==> config.mk <==
export PLATFORM = asap7
export DESIGN_NAME = ddr_write_master_flat
export DESIGN_NICKNAME = d
export VERILOG_FILES = /design/src/rtl/ddr_write_master_pkg.sv /design/src/rtl/ddr_write_master_if.sv /design/src/rtl/ddr_wm_fifo.sv /design/src/rtl/ddr_write_master.sv /design/src/flat_wrapper.sv
export SDC_FILE = /design/constraint.sdc
export NUM_CORES = 1
export LEC_CHECK = 0
export BUFFER_PORTS_ARGS = -buffer_cell BUFx2_ASAP7_75t_R
export CORE_MARGIN = 2.5
export CORE_UTILIZATION = 38
export CORNER = WC
export CTS_BUF_LIST = BUFx16f_ASAP7_75t_R
export DETAILED_ROUTE_END_ITERATION = 12
export SLEW_MARGIN = 20
export SYNTH_ARGS = -nofsm -noshare
export SYNTH_HDL_FRONTEND = slang
export SYNTH_SLANG_ARGS = --single-unit
==> constraint.sdc <==
# times in ps, capacitances in fF
create_clock -name clk -period 545 [get_ports clk]
set_input_delay 109 -clock clk [delete_from_list [all_inputs] [get_ports clk]]
set_output_delay 109 -clock clk [all_outputs]
set_load 1 [all_outputs]
==> src/rtl/ddr_write_master_pkg.sv <==
// Shared types and default sizes for the DDR write master.
// Holds the FSM state enum and the default parameter constants.
package ddr_write_master_pkg;

    localparam int DEF_DATA_WIDTH = 32;
    localparam int DEF_ADDR_WIDTH = 32;
    localparam int DEF_FIFO_DEPTH = 16;

    typedef enum logic {
        IDLE  = 1'b0,
        WRITE = 1'b1
    } state_t;

endpackage

==> src/rtl/ddr_write_master_if.sv <==
// Avalon-MM write-only bus between the write master and a memory slave.
// Ports: address, write, byteenable, writedata (master out), waitrequest (slave out).
interface ddr_write_master_if
    import ddr_write_master_pkg::*;
#(
    parameter int DATA_WIDTH = DEF_DATA_WIDTH,
    parameter int ADDR_WIDTH = DEF_ADDR_WIDTH
);

    logic [ADDR_WIDTH-1:0]   master_address;
    logic                    master_write;
    logic [DATA_WIDTH/8-1:0] master_byteenable;
    logic [DATA_WIDTH-1:0]   master_writedata;
    logic                    master_waitrequest;

    modport master (
        output master_address,
        output master_write,
        output master_byteenable,
        output master_writedata,
        input  master_waitrequest
    );

    modport slave (
        input  master_address,
        input  master_write,
        input  master_byteenable,
        input  master_writedata,
        output master_waitrequest
    );

endinterface

==> src/rtl/ddr_wm_fifo.sv <==
// Show-ahead synchronous FIFO: head is the oldest word, valid while !empty.
// Ports: clk, reset_n, push/push_data, pop, head, full, empty, count.
module ddr_wm_fifo
    import ddr_write_master_pkg::*;
#(
    parameter int DATA_WIDTH = DEF_DATA_WIDTH,
    parameter int DEPTH      = DEF_FIFO_DEPTH
) (
    input  logic                     clk,
    input  logic                     reset_n,
    input  logic                     push,
    input  logic [DATA_WIDTH-1:0]    push_data,
    input  logic                     pop,
    output logic [DATA_WIDTH-1:0]    head,
    output logic                     full,
    output logic                     empty,
    output logic [$clog2(DEPTH):0]   count
);

    localparam int PW = $clog2(DEPTH);
    localparam int CW = PW + 1;

    logic [DATA_WIDTH-1:0] mem [DEPTH];
    logic [PW-1:0]         wr_ptr;
    logic [PW-1:0]         rd_ptr;
    logic [CW-1:0]         cnt;
    logic                  push_ok;
    logic                  pop_ok;

    // A push into a full buffer is dropped even when a pop frees a
    // slot on the same edge.
    assign push_ok = push && !full;
    assign pop_ok  = pop && !empty;

    assign full  = (cnt == CW'(DEPTH));
    assign empty = (cnt == '0);
    assign head  = mem[rd_ptr];
    assign count = cnt;

    always_ff @(posedge clk) begin
        if (push_ok) begin
            mem[wr_ptr] <= push_data;
        end
    end

    always_ff @(posedge clk or negedge reset_n) begin
        if (!reset_n) begin
            wr_ptr <= '0;
            rd_ptr <= '0;
            cnt    <= '0;
        end else begin
            if (push_ok) begin
                wr_ptr <= wr_ptr + PW'(1);
            end
            if (pop_ok) begin
                rd_ptr <= rd_ptr + PW'(1);
            end
            unique case ({push_ok, pop_ok})
                2'b10:   cnt <= cnt + CW'(1);
                2'b01:   cnt <= cnt - CW'(1);
                default: cnt <= cnt;
            endcase
        end
    end

endmodule

==> src/rtl/ddr_write_master.sv <==
// Streams buffered user words to Avalon-MM as one write per word.
// Ports: clk, reset_n, control_* (go/base/length/fixed/done),
//        user_* (push/data/full), avm (Avalon-MM master bus).
module ddr_write_master
    import ddr_write_master_pkg::*;
#(
    parameter int DATA_WIDTH = DEF_DATA_WIDTH,
    parameter int ADDR_WIDTH = DEF_ADDR_WIDTH,
    parameter int FIFO_DEPTH = DEF_FIFO_DEPTH
) (
    input  logic                  clk,
    input  logic                  reset_n,
    input  logic                  control_fixed_location,
    input  logic [ADDR_WIDTH-1:0] control_write_base,
    input  logic [ADDR_WIDTH-1:0] control_write_length,
    input  logic                  control_go,
    output logic                  control_done,
    input  logic                  user_write_buffer,
    input  logic [DATA_WIDTH-1:0] user_buffer_data,
    output logic                  user_buffer_full,
    ddr_write_master_if.master    avm
);

    localparam int BPW = DATA_WIDTH / 8;
    localparam logic [ADDR_WIDTH-1:0] BPW_A    = ADDR_WIDTH'(BPW);
    localparam logic [ADDR_WIDTH-1:0] LEN_MASK = ~ADDR_WIDTH'(BPW - 1);

    state_t                  state;
    state_t                  state_nx;
    logic [ADDR_WIDTH-1:0]   addr;
    logic [ADDR_WIDTH-1:0]   addr_nx;
    logic [ADDR_WIDTH-1:0]   remaining;
    logic [ADDR_WIDTH-1:0]   rem_nx;
    logic [ADDR_WIDTH-1:0]   len_aligned;
    logic                    fixed_q;
    logic                    fixed_nx;
    logic                    done_q;
    logic                    done_nx;
    logic                    accept;

    logic [DATA_WIDTH-1:0]         head;
    logic                          empty;
    logic                          full;
    logic [$clog2(FIFO_DEPTH):0]   unused_count;

    ddr_wm_fifo #(
        .DATA_WIDTH (DATA_WIDTH),
        .DEPTH      (FIFO_DEPTH)
    ) u_fifo (
        .clk       (clk),
        .reset_n   (reset_n),
        .push      (user_write_buffer),
        .push_data (user_buffer_data),
        .pop       (accept),
        .head      (head),
        .full      (full),
        .empty     (empty),
        .count     (unused_count)
    );

    // Sub-word length bits carry no meaning; a length below one word
    // becomes zero and the go only blips done.
    assign len_aligned = control_write_length & LEN_MASK;

    assign avm.master_write      = (state == WRITE) && !empty;
    assign avm.master_address    = addr;
    assign avm.master_writedata  = head;
    assign avm.master_byteenable = '1;
    assign accept = avm.master_write && !avm.master_waitrequest;

    assign control_done     = done_q;
    assign user_buffer_full = full;

    always_ff @(posedge clk or negedge reset_n) begin
        if (!reset_n) begin
            state     <= IDLE;
            addr      <= '0;
            remaining <= '0;
            fixed_q   <= 1'b0;
            done_q    <= 1'b1;
        end else begin
            state     <= state_nx;
            addr      <= addr_nx;
            remaining <= rem_nx;
            fixed_q   <= fixed_nx;
            done_q    <= done_nx;
        end
    end

    always_comb begin
        state_nx = state;
        addr_nx  = addr;
        rem_nx   = remaining;
        fixed_nx = fixed_q;
        done_nx  = done_q;
        unique case (state)
            IDLE: begin
                done_nx = 1'b1;
                if (control_go) begin
                    done_nx  = 1'b0;
                    addr_nx  = control_write_base;
                    rem_nx   = len_aligned;
                    fixed_nx = control_fixed_location;
                    if (len_aligned != '0) begin
                        state_nx = WRITE;
                    end
                end
            end
            WRITE: begin
                if (accept) begin
                    rem_nx = remaining - BPW_A;
                    if (!fixed_q) begin
                        addr_nx = addr + BPW_A;
                    end
                    // Last word: finish on the accepting edge.
                    if (remaining == BPW_A) begin
                        state_nx = IDLE;
                        done_nx  = 1'b1;
                    end
                end
            end
        endcase
    end

endmodule

==> src/flat_wrapper.sv <==
// flat-port wrapper written by rule: the top's interface ports become plain ports
module ddr_write_master_flat import ddr_write_master_pkg::*;
#(
    parameter int DATA_WIDTH = DEF_DATA_WIDTH,
    parameter int ADDR_WIDTH = DEF_ADDR_WIDTH,
    parameter int FIFO_DEPTH = DEF_FIFO_DEPTH
)
  (clk, reset_n, control_fixed_location, control_write_base, control_write_length, control_go, control_done, user_write_buffer, user_buffer_data, user_buffer_full, avm_master_address, avm_master_write, avm_master_byteenable, avm_master_writedata, avm_master_waitrequest);
  ddr_write_master_if #(.DATA_WIDTH(DATA_WIDTH), .ADDR_WIDTH(ADDR_WIDTH)) avm_i ();
  input  logic clk;
  input  logic reset_n;
  input  logic control_fixed_location;
  input  logic [ADDR_WIDTH-1:0] control_write_base;
  input  logic [ADDR_WIDTH-1:0] control_write_length;
  input  logic control_go;
  output logic control_done;
  input  logic user_write_buffer;
  input  logic [DATA_WIDTH-1:0] user_buffer_data;
  output logic user_buffer_full;
  output wire logic [$bits(avm_i.master_address)-1:0] avm_master_address;
  output wire logic [$bits(avm_i.master_write)-1:0] avm_master_write;
  output wire logic [$bits(avm_i.master_byteenable)-1:0] avm_master_byteenable;
  output wire logic [$bits(avm_i.master_writedata)-1:0] avm_master_writedata;
  input wire logic [$bits(avm_i.master_waitrequest)-1:0] avm_master_waitrequest;
  assign avm_master_address = avm_i.master_address;
  assign avm_master_write = avm_i.master_write;
  assign avm_master_byteenable = avm_i.master_byteenable;
  assign avm_master_writedata = avm_i.master_writedata;
  assign avm_i.master_waitrequest = avm_master_waitrequest;
  ddr_write_master #(.DATA_WIDTH(DATA_WIDTH), .ADDR_WIDTH(ADDR_WIDTH), .FIFO_DEPTH(FIFO_DEPTH)) u_core (.clk(clk), .reset_n(reset_n), .control_fixed_location(control_fixed_location), .control_write_base(control_write_base), .control_write_length(control_write_length), .control_go(control_go), .control_done(control_done), .user_write_buffer(user_write_buffer), .user_buffer_data(user_buffer_data), .user_buffer_full(user_buffer_full), .avm(avm_i));
endmodule
==> impl_metrics.toml, run 1 <==
[detailed_routing]
drc_errors = 0
vias_per_cell = 7.68
wl_per_cell_um = 2.63
ant_nets = 0
dr_wl_m3_um = 4670
first_iter_violations = 630
dr.pass1.iters = 5
wl_m2_um = 4180
vias = 29600
wl_um = 10100
dr_wl_m4_um = 825

[cts]
htree_levels = 2
clkTransAtPathRegs_ps = 21
clockRootBuffer = "BUFx16f"
clock_latency_ps = 114
cts_tree = "done"
cts.sinks = 590
numCtsBuffers = 37
clockBufferDepth = 3

[floorplan]
fp.dieW_um = 38.2
num_io_pins = 173
floorplan.rows = 122
start_util = 0.384
die_h_um = 38.2
core_area_mm2 = 0.00109
dieArea_mm2 = 0.00146

[global_route]
grtUsageTotal = 0.0781
grt-ovfl-total = 0
grt_max_degree = 57
grt_pass1_wl_um = 14500
grt_pass1_vias = 25400

[power_and_ir_drop]
p_clk_frac = 0.133
switching_share = 0.331
p_leak_nw = 5120
power.density_mw_per_mm2 = 12500
seqPwrFrac = 0.390
p_switching_mw = 1.92
ir_drop_v = 0.00466
p_int_mw = 3.88
power_frac_comb = 0.477

[placement]
hpwl_um = 6270
io_buffer_count = 166
place_area_um2 = 437
gp_congestion = 0.553

[critical_path]
end_kind = "output port"
required_ps = 436
crit_fanout = 9
worstPathArrival_ps = 568
worstSetupPathType = "reg -> out"
startpoint_type = "register"

[sta]
clock.fmax_ghz = 1.48
period_needed_ps = 677
rsz0062_at_grt = "yes"
tns_ps = -3875
setup_viol = 32
finalHoldViolCount = 0
slew_violations = 0
finalCritPeriodShare = 1.24
relSlewSlack = 0.395
setup_slack_ps = -132
fin_skew_ps = 12.6
worstMarginPinSlew_ps = 194

[flow_run]
timing.max_cap.violations = 0

[yosys]
synthFlopType = "DFFHQNx1"
synth_cells = 3320
yosys.area.top_type_share = 0.357
synth_most_common_cell = "AO21x1"
ys_seq_elements = 590
yosysWarnings = 1
synthTopCellsByArea = "DFFHQNx1, AO21x1, NOR2x1, DFFASRHQNx1, NAND2x1"
postSynth.asyncResetShare = 0.132
syn-cell-area_um2 = 418
ys_seq_area_frac = 0.427
synth_area_per_cell_um2 = 0.126
yosysUniqueCellTypes = 36
yosysTopAreaCell = "DFFHQNx1"
yosys-top-cells-count = "AO21x1, DFFHQNx1, NOR2x1"

[run_status]
violations = "negative setup slack"
status = "complete, but fails checks"

[layout]
fin_area_um2 = 464
area_growth_syn_to_layout_pct = 11.0
diodes = 0
fin_util = 0.426
nets = 3620
drive_gt1_frac = 0.255

[min_path]
hold_class = "in -> reg"
## cell usage in the layout (no fill, tap or decap), drive strengths merged, types with 3 or more instances in the layout
cell type,n
AO32,3
OA22,3
BUF,408
AND4,26
CKINVDC,5
XNOR2,10
OR4,35
AND2,32
OAI21,37
OA211,229
OR5,15
AOI22,3
NOR2,466
DFFHQN,512
OA222,24
AO21,563
OR2,24
AND5,12
AO221,6
AND3,56
AOI21,29
TIEHI,82
NAND2,308
OA21,120
INV,335
NAND3,8
AO222,15
DFFASRHQN,78
OR3,90
## path summary, 6_finish.rpt
| path | from | to | slack (ps) | depth (start not counted) |
|---|---|---|---|---|
| min in group asynchronous | reset_n | u_core.remaining[27] | 30 | 2 |
| worst max register to register | u_core.u_fifo.count[2] | u_core.u_fifo.mem[12][13] | 26 | 6 |
| worst max-delay path | u_core.u_fifo.rd_ptr[0] | avm_master_writedata[0] | -132 | 9 |
| worst min-delay path | control_write_base[12] | u_core.avm.master_address[12] | 29 | 3 |
| max in group asynchronous | reset_n | u_core.u_fifo.rd_ptr[2] | 352 | 3 |
| worst min register to register | u_core.control_done | u_core.control_done | 88 | 1 |
## layout make-up
cell class / instances / area [µm²]
fillers: 5415 / 626
multi-input cells: 2123 / 204
flip-flops and latches: 590 / 179
repair buffers: 370 / 39.2
inverters: 312 / 14.2
clock buffers: 38 / 12.2
well taps: 306 / 8.92
tie cells: 82 / 3.59
clock inverters: 28 / 2.87
## metrics by stage
stage	hold WS [ps]	std cells	power, mW	setup slack, ps
6_report	29.4	3849	5.80	-132
5_1_grt	22.4	3849	6.02	-148
4_1_cts	17.7	3801	5.61	-139
3_5_place_dp	89.7	3731	4.82	-14.3
3_3_place_gp	87.8	3731	4.81	-10.8
2_1_floorplan	66.2	3401	4.39	8.25
## cell families (layout without fill, tap and decap cells)
| kind of cell | count (synthesis) | after routing | synth area share |
|---|---|---|---|
| buffers and inverters | 606 | 748 | 0.0849 |
| XOR/XNOR | 10 | 10 | 0.00383 |
| AND/OR/NAND/NOR | 1074 | 1074 | 0.230 |
| AO/OA/AOI/OAI | 1037 | 1037 | 0.252 |
| flip-flops | 590 | 590 | 0.427 |
| adder cells (fa/ha/maj) | 2 | 2 | 0.000976 |
| other | 1 | 82 | 0.000105 |
## power by group through the flow
stage,logic [mW],clock network [mW],registers (mW)
after floorplan,2.15,0,2.25
after global placement,2.52,0,2.29
after detailed placement,2.53,0,2.29
after CTS,2.57,0.782,2.26
after global routing,2.91,0.812,2.29
final,2.77,0.772,2.26
## flip-flops by register name (all words and copies together), names as in the netlist
| register | flops |
|---|---|
| u_core.u_fifo.mem | 512 |
| u_core.avm.master_address | 32 |
| u_core.remaining | 30 |
| u_core.u_fifo.count | 5 |
| u_core.u_fifo.rd_ptr | 4 |
| u_core.u_fifo.wr_ptr | 4 |
| u_core.control_done | 1 |
| u_core.fixed_q | 1 |
| u_core.state | 1 |
## per-layer routing
layer | GRT usage | vias up
M1 | - | 11500
M2 | 0.191 | 16500
M3 | 0.151 | 1430
M4 | 0.0142 | 216
M5 | 0.0245 | 2
M6 | 0 | 0
M7 | 0 | -
## repair_timing
item	4_1_cts	5_1_grt
hold endpoints to repair	3	0
endpoints found under the setup margin	33	34
hold buffers	1	0
gates cloned	0	21
pin swaps	0	26
setup buffers	3	29
gates resized for setup	22	147
## worst max-delay path, cell delays in order (launching register included)
cell and delay [ps]:
DFFASRHQNx1 99, BUFx6f 44, BUFx6f 36, INVx11 18, BUFx12f 32, OA211x2 56, OR3x1 45, AND3x1 31
AO21x2 49, BUFx6f 32
Note: power is estimated with default switching activity, not from simulation.
==> run 2: changes to the inputs <==
Settings changed: CORE_ASPECT_RATIO set to 0.9, HOLD_SLACK_MARGIN set to 12.0.
==> run 2 against run 1 <==
  * Setup slack gained 10 ps
  * Register-to-register slack got worse by 4 ps
  * The run still ends with negative setup slack unresolved
  * Sequential cell count is the same
  * Clock skew is 0.35 ps lower
  * Critical path depth decreased by 1
  * Sequential share of layout area is 0.14 points higher
  * Critical endpoint is now avm_master_writedata[9]
  * Final cell count down 0.86%
  * Wire length shrank 1.4%
==> impl_metrics.toml, run 2 (synthesis results as in run 1) <==
[floorplan]
dieArea_mm2 = 0.00146
fp.dieW_um = 40.0
die_h_um = 36.5
start_util = 0.386
core_area_mm2 = 0.00108
floorplan.rows = 115
num_io_pins = 173

[layout]
largest_reg_flops = 512
area_growth_syn_to_layout_pct = 10.5
final_common_cell = "AO21x1"
drive_gt1_frac = 0.251
instances_no_fill = 3816
regMostFlops = "u_core.u_fifo.mem"
diodes = 0
fin_area_um2 = 463
layout_common_cells = "AO21x1, DFFHQNx1, NOR2x1, INVx1, NAND2x1"
fin_util = 0.426
nets = 3604

[cts]
clockRootBuffer = "BUFx16f"
clkTransAtPathRegs_ps = 23
htree_levels = 2
clock_latency_ps = 113
cts_tree = "done"
cts_hold_buf = 0
clockBufferDepth = 3
cts.sinks = 590
numCtsBuffers = 37

[critical_path]
rr_worst_depth = 10
required_ps = 436
end_kind = "output port"
crit_fanout = 9
crit_path_start = "u_core.u_fifo.rd_ptr[1]"
path_buf_inv = 4
worstPathArrival_ps = 557
cp_common_cell = "BUFx6f"
max_stage_delay_ps = 101
cp_top_family = "compound AO/OA/AOI/OAI gates"
cp_slowest_cell = "DFFASRHQNx1"
r2r_start = "u_core.u_fifo.count[0]"
worstSetupPathType = "reg -> out"
r2r_slack_ps = 22
worstPathCellList = "BUFx6f -> INVx11 -> BUFx6f -> OA211x2 -> OA21x2 -> AO21x1 -> AO21x2 -> BUFx3"
startpoint_type = "register"
cp_num_cells = 8

[power_and_ir_drop]
p_clk_frac = 0.138
ir_drop_v = 0.00419
switching_share = 0.331
p_int_mw = 3.85
p_switching_mw = 1.91
p_leak_nw = 5140
seqPwrFrac = 0.391
total_power_mw = 5.76
power.density_mw_per_mm2 = 12500
power_frac_comb = 0.472

[placement]
post-place-ws_ps = -15.5
gp_congestion = 0.558
hpwl_um = 6230
dpl.cell_count = 3724
io_buffer_count = 166
place_area_um2 = 438

[detailed_routing]
drc_errors = 0
dr.pass1.iters = 4
ant_nets = 0
wl_um = 9980
first_iter_violations = 696
vias_per_cell = 7.70
wl_per_cell_um = 2.62
vias = 29400

[sta]
rsz0062_at_grt = "yes"
slew_violations = 0
worstMarginPinSlew_ps = 226
setup_slack_ps = -121
tns_ps = -3447
setup_viol = 32
clock.fmax_ghz = 1.50
fin_skew_ps = 12.3
finalCritPeriodShare = 1.22
fin_hold_ws_ps = 28.4
relSlewSlack = 0.295
period_needed_ps = 666
finalHoldViolCount = 0

[global_route]
grt_max_degree = 54
busiest_layer = "M2"
grt_pass1_wl_um = 14700
grtUsagem4 = 0.0147
grt-ovfl-total = 0
grt_util_m3 = 0.150
m2_usage = 0.194
grt_pass1_vias = 25600
grtUsageTotal = 0.0781

[min_path]
worstHoldStart = "control_write_base[27]"
min_path_cells = 3
hold_class = "in -> reg"

[run_status]
violations = "negative setup slack"
status = "complete, but fails checks"

[flow_run]
timing.max_cap.violations = 0
[run 2: changes by cell type in the layout (fill, tap and decap cells not counted), sizes merged]
cell and change:
BUF -15
[run 2: layer usage]
| metal | wire, µm | part of all wire | vias to the layer above |
|---|---|---|---|
| M1 | - | - | 11400 |
| M2 | 4280 | 0.43 | 16400 |
| M3 | 4570 | 0.46 | 1344 |
| M4 | 728 | 0.073 | 243 |
| M5 | 407 | 0.041 | 0 |
| M6 | 0 | 0 | 0 |
| M7 | 0 | 0 | - |
[run 2: layout make-up]
type / count / area (µm²)
clock buffers: 39 / 12.5
clock inverters: 28 / 3.25
fillers: 5478 / 622
inverters: 312 / 14.0
multi-input cells: 2123 / 204
flip-flops and latches: 590 / 179
well taps: 288 / 8.40
tie cells: 82 / 3.59
repair buffers: 354 / 37.5
[run 2: final timing paths]
kind | to
worst min-delay path | u_core.avm.master_address[27]
min in group asynchronous | u_core.remaining[27]
worst max-delay path | avm_master_writedata[9]
worst min register to register | u_core.control_done
worst max register to register | u_core.u_fifo.count[3]
max in group asynchronous | u_core.avm.master_address[19]
[run 2: worst register-to-register path: cells and delay by family, from the launching register on]
family / cells / stage delay, ps
and+or+nand+nor: 4 / 163
buffers and inverters: 2 / 59
adders and majority gates: 2 / 91
xor gates and xnor gates: 1 / 43
AOI/OAI and AO/OA: 1 / 35
DFF: 1 / 105
[run 2: power groups by stage]
stage / Combinational, mW / Sequential [mW] / Clock (mW)
after floorplan: 2.15 / 2.25 / 0
after global placement: 2.51 / 2.28 / 0
after detailed placement: 2.53 / 2.28 / 0
after CTS: 2.68 / 2.25 / 0.804
after global routing: 2.87 / 2.28 / 0.833
final: 2.72 / 2.25 / 0.793
[run 2: what timing repair did]
action                     CTS  global route
gates resized for setup    128            36
setup endpoints to repair   32            48
cloned                       6             8
setup buffers                8             4
pin swaps                   21            19
==> run 3: changes to the inputs <==
Settings changed: CORE_MARGIN 2.5 to unset, MAX_ROUTING_LAYER set to M5.
==> run 3 against run 2 <==
  * The flow still finishes with violations (negative setup slack)
  * Utilization down 0.31 points
  * Non-clock buffer count up 15
  * Total power up 0.14%
  * Die area down 15%
  * Global-route usage up 4.0 points
  * First-iteration DRC count down 18%
  * Sequential cell count unchanged
  * Via count up 0.51%
  * Clock power down 2%
  * Count of clock-buffer cells in the layout unchanged
==> impl_metrics.toml, run 3 (synthesis results as in run 1) <==
[detailed_routing]
dr_wl_m4_um = 684
ant_nets = 0
first_iter_violations = 573
wl_um = 9690
vias_per_cell = 7.71
vias = 29500
wl_per_cell_um = 2.53
wl_m2_um = 4260
dr_wl_m3_um = 4480
dr.pass1.iters = 4
drc_errors = 0

[critical_path]
end_kind = "output port"
path_buf_inv = 5
worstPathCellList = "BUFx6f -> BUFx6f -> INVx11 -> BUFx12f -> OA211x2 -> OR3x1 -> AND3x1 -> AO21x1 -> BUFx3"
startpoint_type = "register"
worstSetupPathType = "reg -> out"
crit_fanout = 7
max_stage_delay_ps = 94
cp_common_cell = "BUFx6f"
cp_top_family = "buffers and inverters"
cp_num_cells = 9
required_ps = 436
worstPathArrival_ps = 559
cp_slowest_cell = "DFFASRHQNx1"
rr_worst_depth = 10

[placement]
dpl.cell_count = 3729
io_buffer_count = 166
hpwl_um = 6020
gp_congestion = 0.605
place_area_um2 = 438

[sta]
slew_violations = 0
clock.fmax_ghz = 1.50
worstMarginPinSlew_ps = 211
setup_viol = 32
tns_ps = -3704
period_needed_ps = 668
relSlewSlack = 0.341
fin_skew_ps = 12.6
finalCritPeriodShare = 1.23
finalHoldViolCount = 0
rsz0062_at_grt = "yes"
setup_slack_ps = -123
fin_hold_ws_ps = 26.7

[run_status]
status = "complete, but fails checks"
violations = "negative setup slack"

[floorplan]
fp.dieW_um = 37.0
start_util = 0.382
dieArea_mm2 = 0.00124
die_h_um = 33.5
floorplan.rows = 116
num_io_pins = 173
core_area_mm2 = 0.00109

[cts]
htree_levels = 2
clockRootBuffer = "BUFx16f"
clock_latency_ps = 114
numCtsBuffers = 36
cts.sinks = 590
cts_tree = "done"
clkTransAtPathRegs_ps = 22
clockBufferDepth = 3

[min_path]
hold_class = "in -> async"

[layout]
area_growth_syn_to_layout_pct = 10.7
instances_no_fill = 3829
regMostFlops = "u_core.u_fifo.mem"
nets = 3619
fin_util = 0.423
final_common_cell = "AO21x1"
nFillCells = 5432
drive_gt1_frac = 0.254
largest_reg_flops = 512
layout_common_cells = "AO21x1, DFFHQNx1, NOR2x1, INVx1, NAND2x1"
diodes = 0
fin_area_um2 = 463

[power_and_ir_drop]
p_int_mw = 3.87
ir_drop_v = 0.00404
p_leak_nw = 5120
p_clk_frac = 0.134
power.density_mw_per_mm2 = 12500
switching_share = 0.329
p_switching_mw = 1.90
power_frac_comb = 0.476
seqPwrFrac = 0.390

[global_route]
grt_pass1_wl_um = 14300
grt_pass1_vias = 25500
grt-ovfl-total = 0
grtUsageTotal = 0.118
grt_max_degree = 56

[flow_run]
timing.max_cap.violations = 0
[run 3: repair_timing]
item	4_1_cts	5_1_grt
cloned	1	15
endpoints found under the setup margin	32	33
pin swaps	0	13
gates resized for setup	15	128
hold buffers	0	0
setup buffers	5	20
[run 3: final timing paths]
path / startpoint / end / slack [ps]
setup reg to reg: u_core.u_fifo.count[1] / u_core.u_fifo.count[3] / 18
min in group clk: control_write_base[27] / u_core.avm.master_address[27] / 30
hold / removal: reset_n / u_core.remaining[29] / 27
hold reg to reg: u_core.control_done / u_core.control_done / 89
setup / recovery: u_core.u_fifo.rd_ptr[1] / avm_master_writedata[17] / -123
max in group asynchronous: reset_n / u_core.u_fifo.wr_ptr[3] / 368
[run 3: metal layers]
layer / GRT usage / share of wire / vias up
M1: - / - / 11500
M3: 0.177 / 0.46 / 1300
M6: - / 0 / 0
M5: 0.0176 / 0.027 / 0
M4: 0.0139 / 0.071 / 221
M2: 0.233 / 0.44 / 16600
M7: - / 0 / -
[run 3: metrics by stage]
step	setup slack (ps)	total power [mW]
2_1_floorplan	8.25	4.39
3_3_place_gp	-11.6	4.82
3_5_place_dp	-15.0	4.83
4_1_cts	-135	5.61
5_1_grt	-142	5.98
6_report	-123	5.77
[run 3: final cells by class]
cell class / count / area (µm²) / share of cell area
Clock buffer: 39 / 12.5 / 0.0270
Clock inverter: 22 / 2.33 / 0.00504
Inverter: 312 / 13.9 / 0.0300
Multi-Input combinational cell: 2123 / 204 / 0.441
Sequential cell: 590 / 179 / 0.386
Tap cell: 291 / 8.49 / 0.0183
Tie cell: 82 / 3.59 / 0.00774
Timing Repair Buffer: 369 / 39.1 / 0.0844
Timing Repair inverter: 1 / 0.102 / 0.000220
[run 3: worst reg2reg max path, delay by kind of cell, from the launching register on]
kind                     cells  stage delay, ps
XOR/XNOR                     1              43
AO/OA/AOI/OAI                2              85
AND/OR/NAND/NOR              3             124
adder cells (fa/ha/maj)      2              87
buffers and inverters        2              55
flip-flops                   1             102
[run 3: power by group through the flow]
stage / clock (mW) / sequential (mW) / combinational [mW]
6_report: 0.774 / 2.25 / 2.74
5_1_grt: 0.814 / 2.28 / 2.88
4_1_cts: 0.784 / 2.25 / 2.57
3_5_place_dp: 0 / 2.28 / 2.54
3_3_place_gp: 0 / 2.29 / 2.53
2_1_floorplan: 0 / 2.25 / 2.15
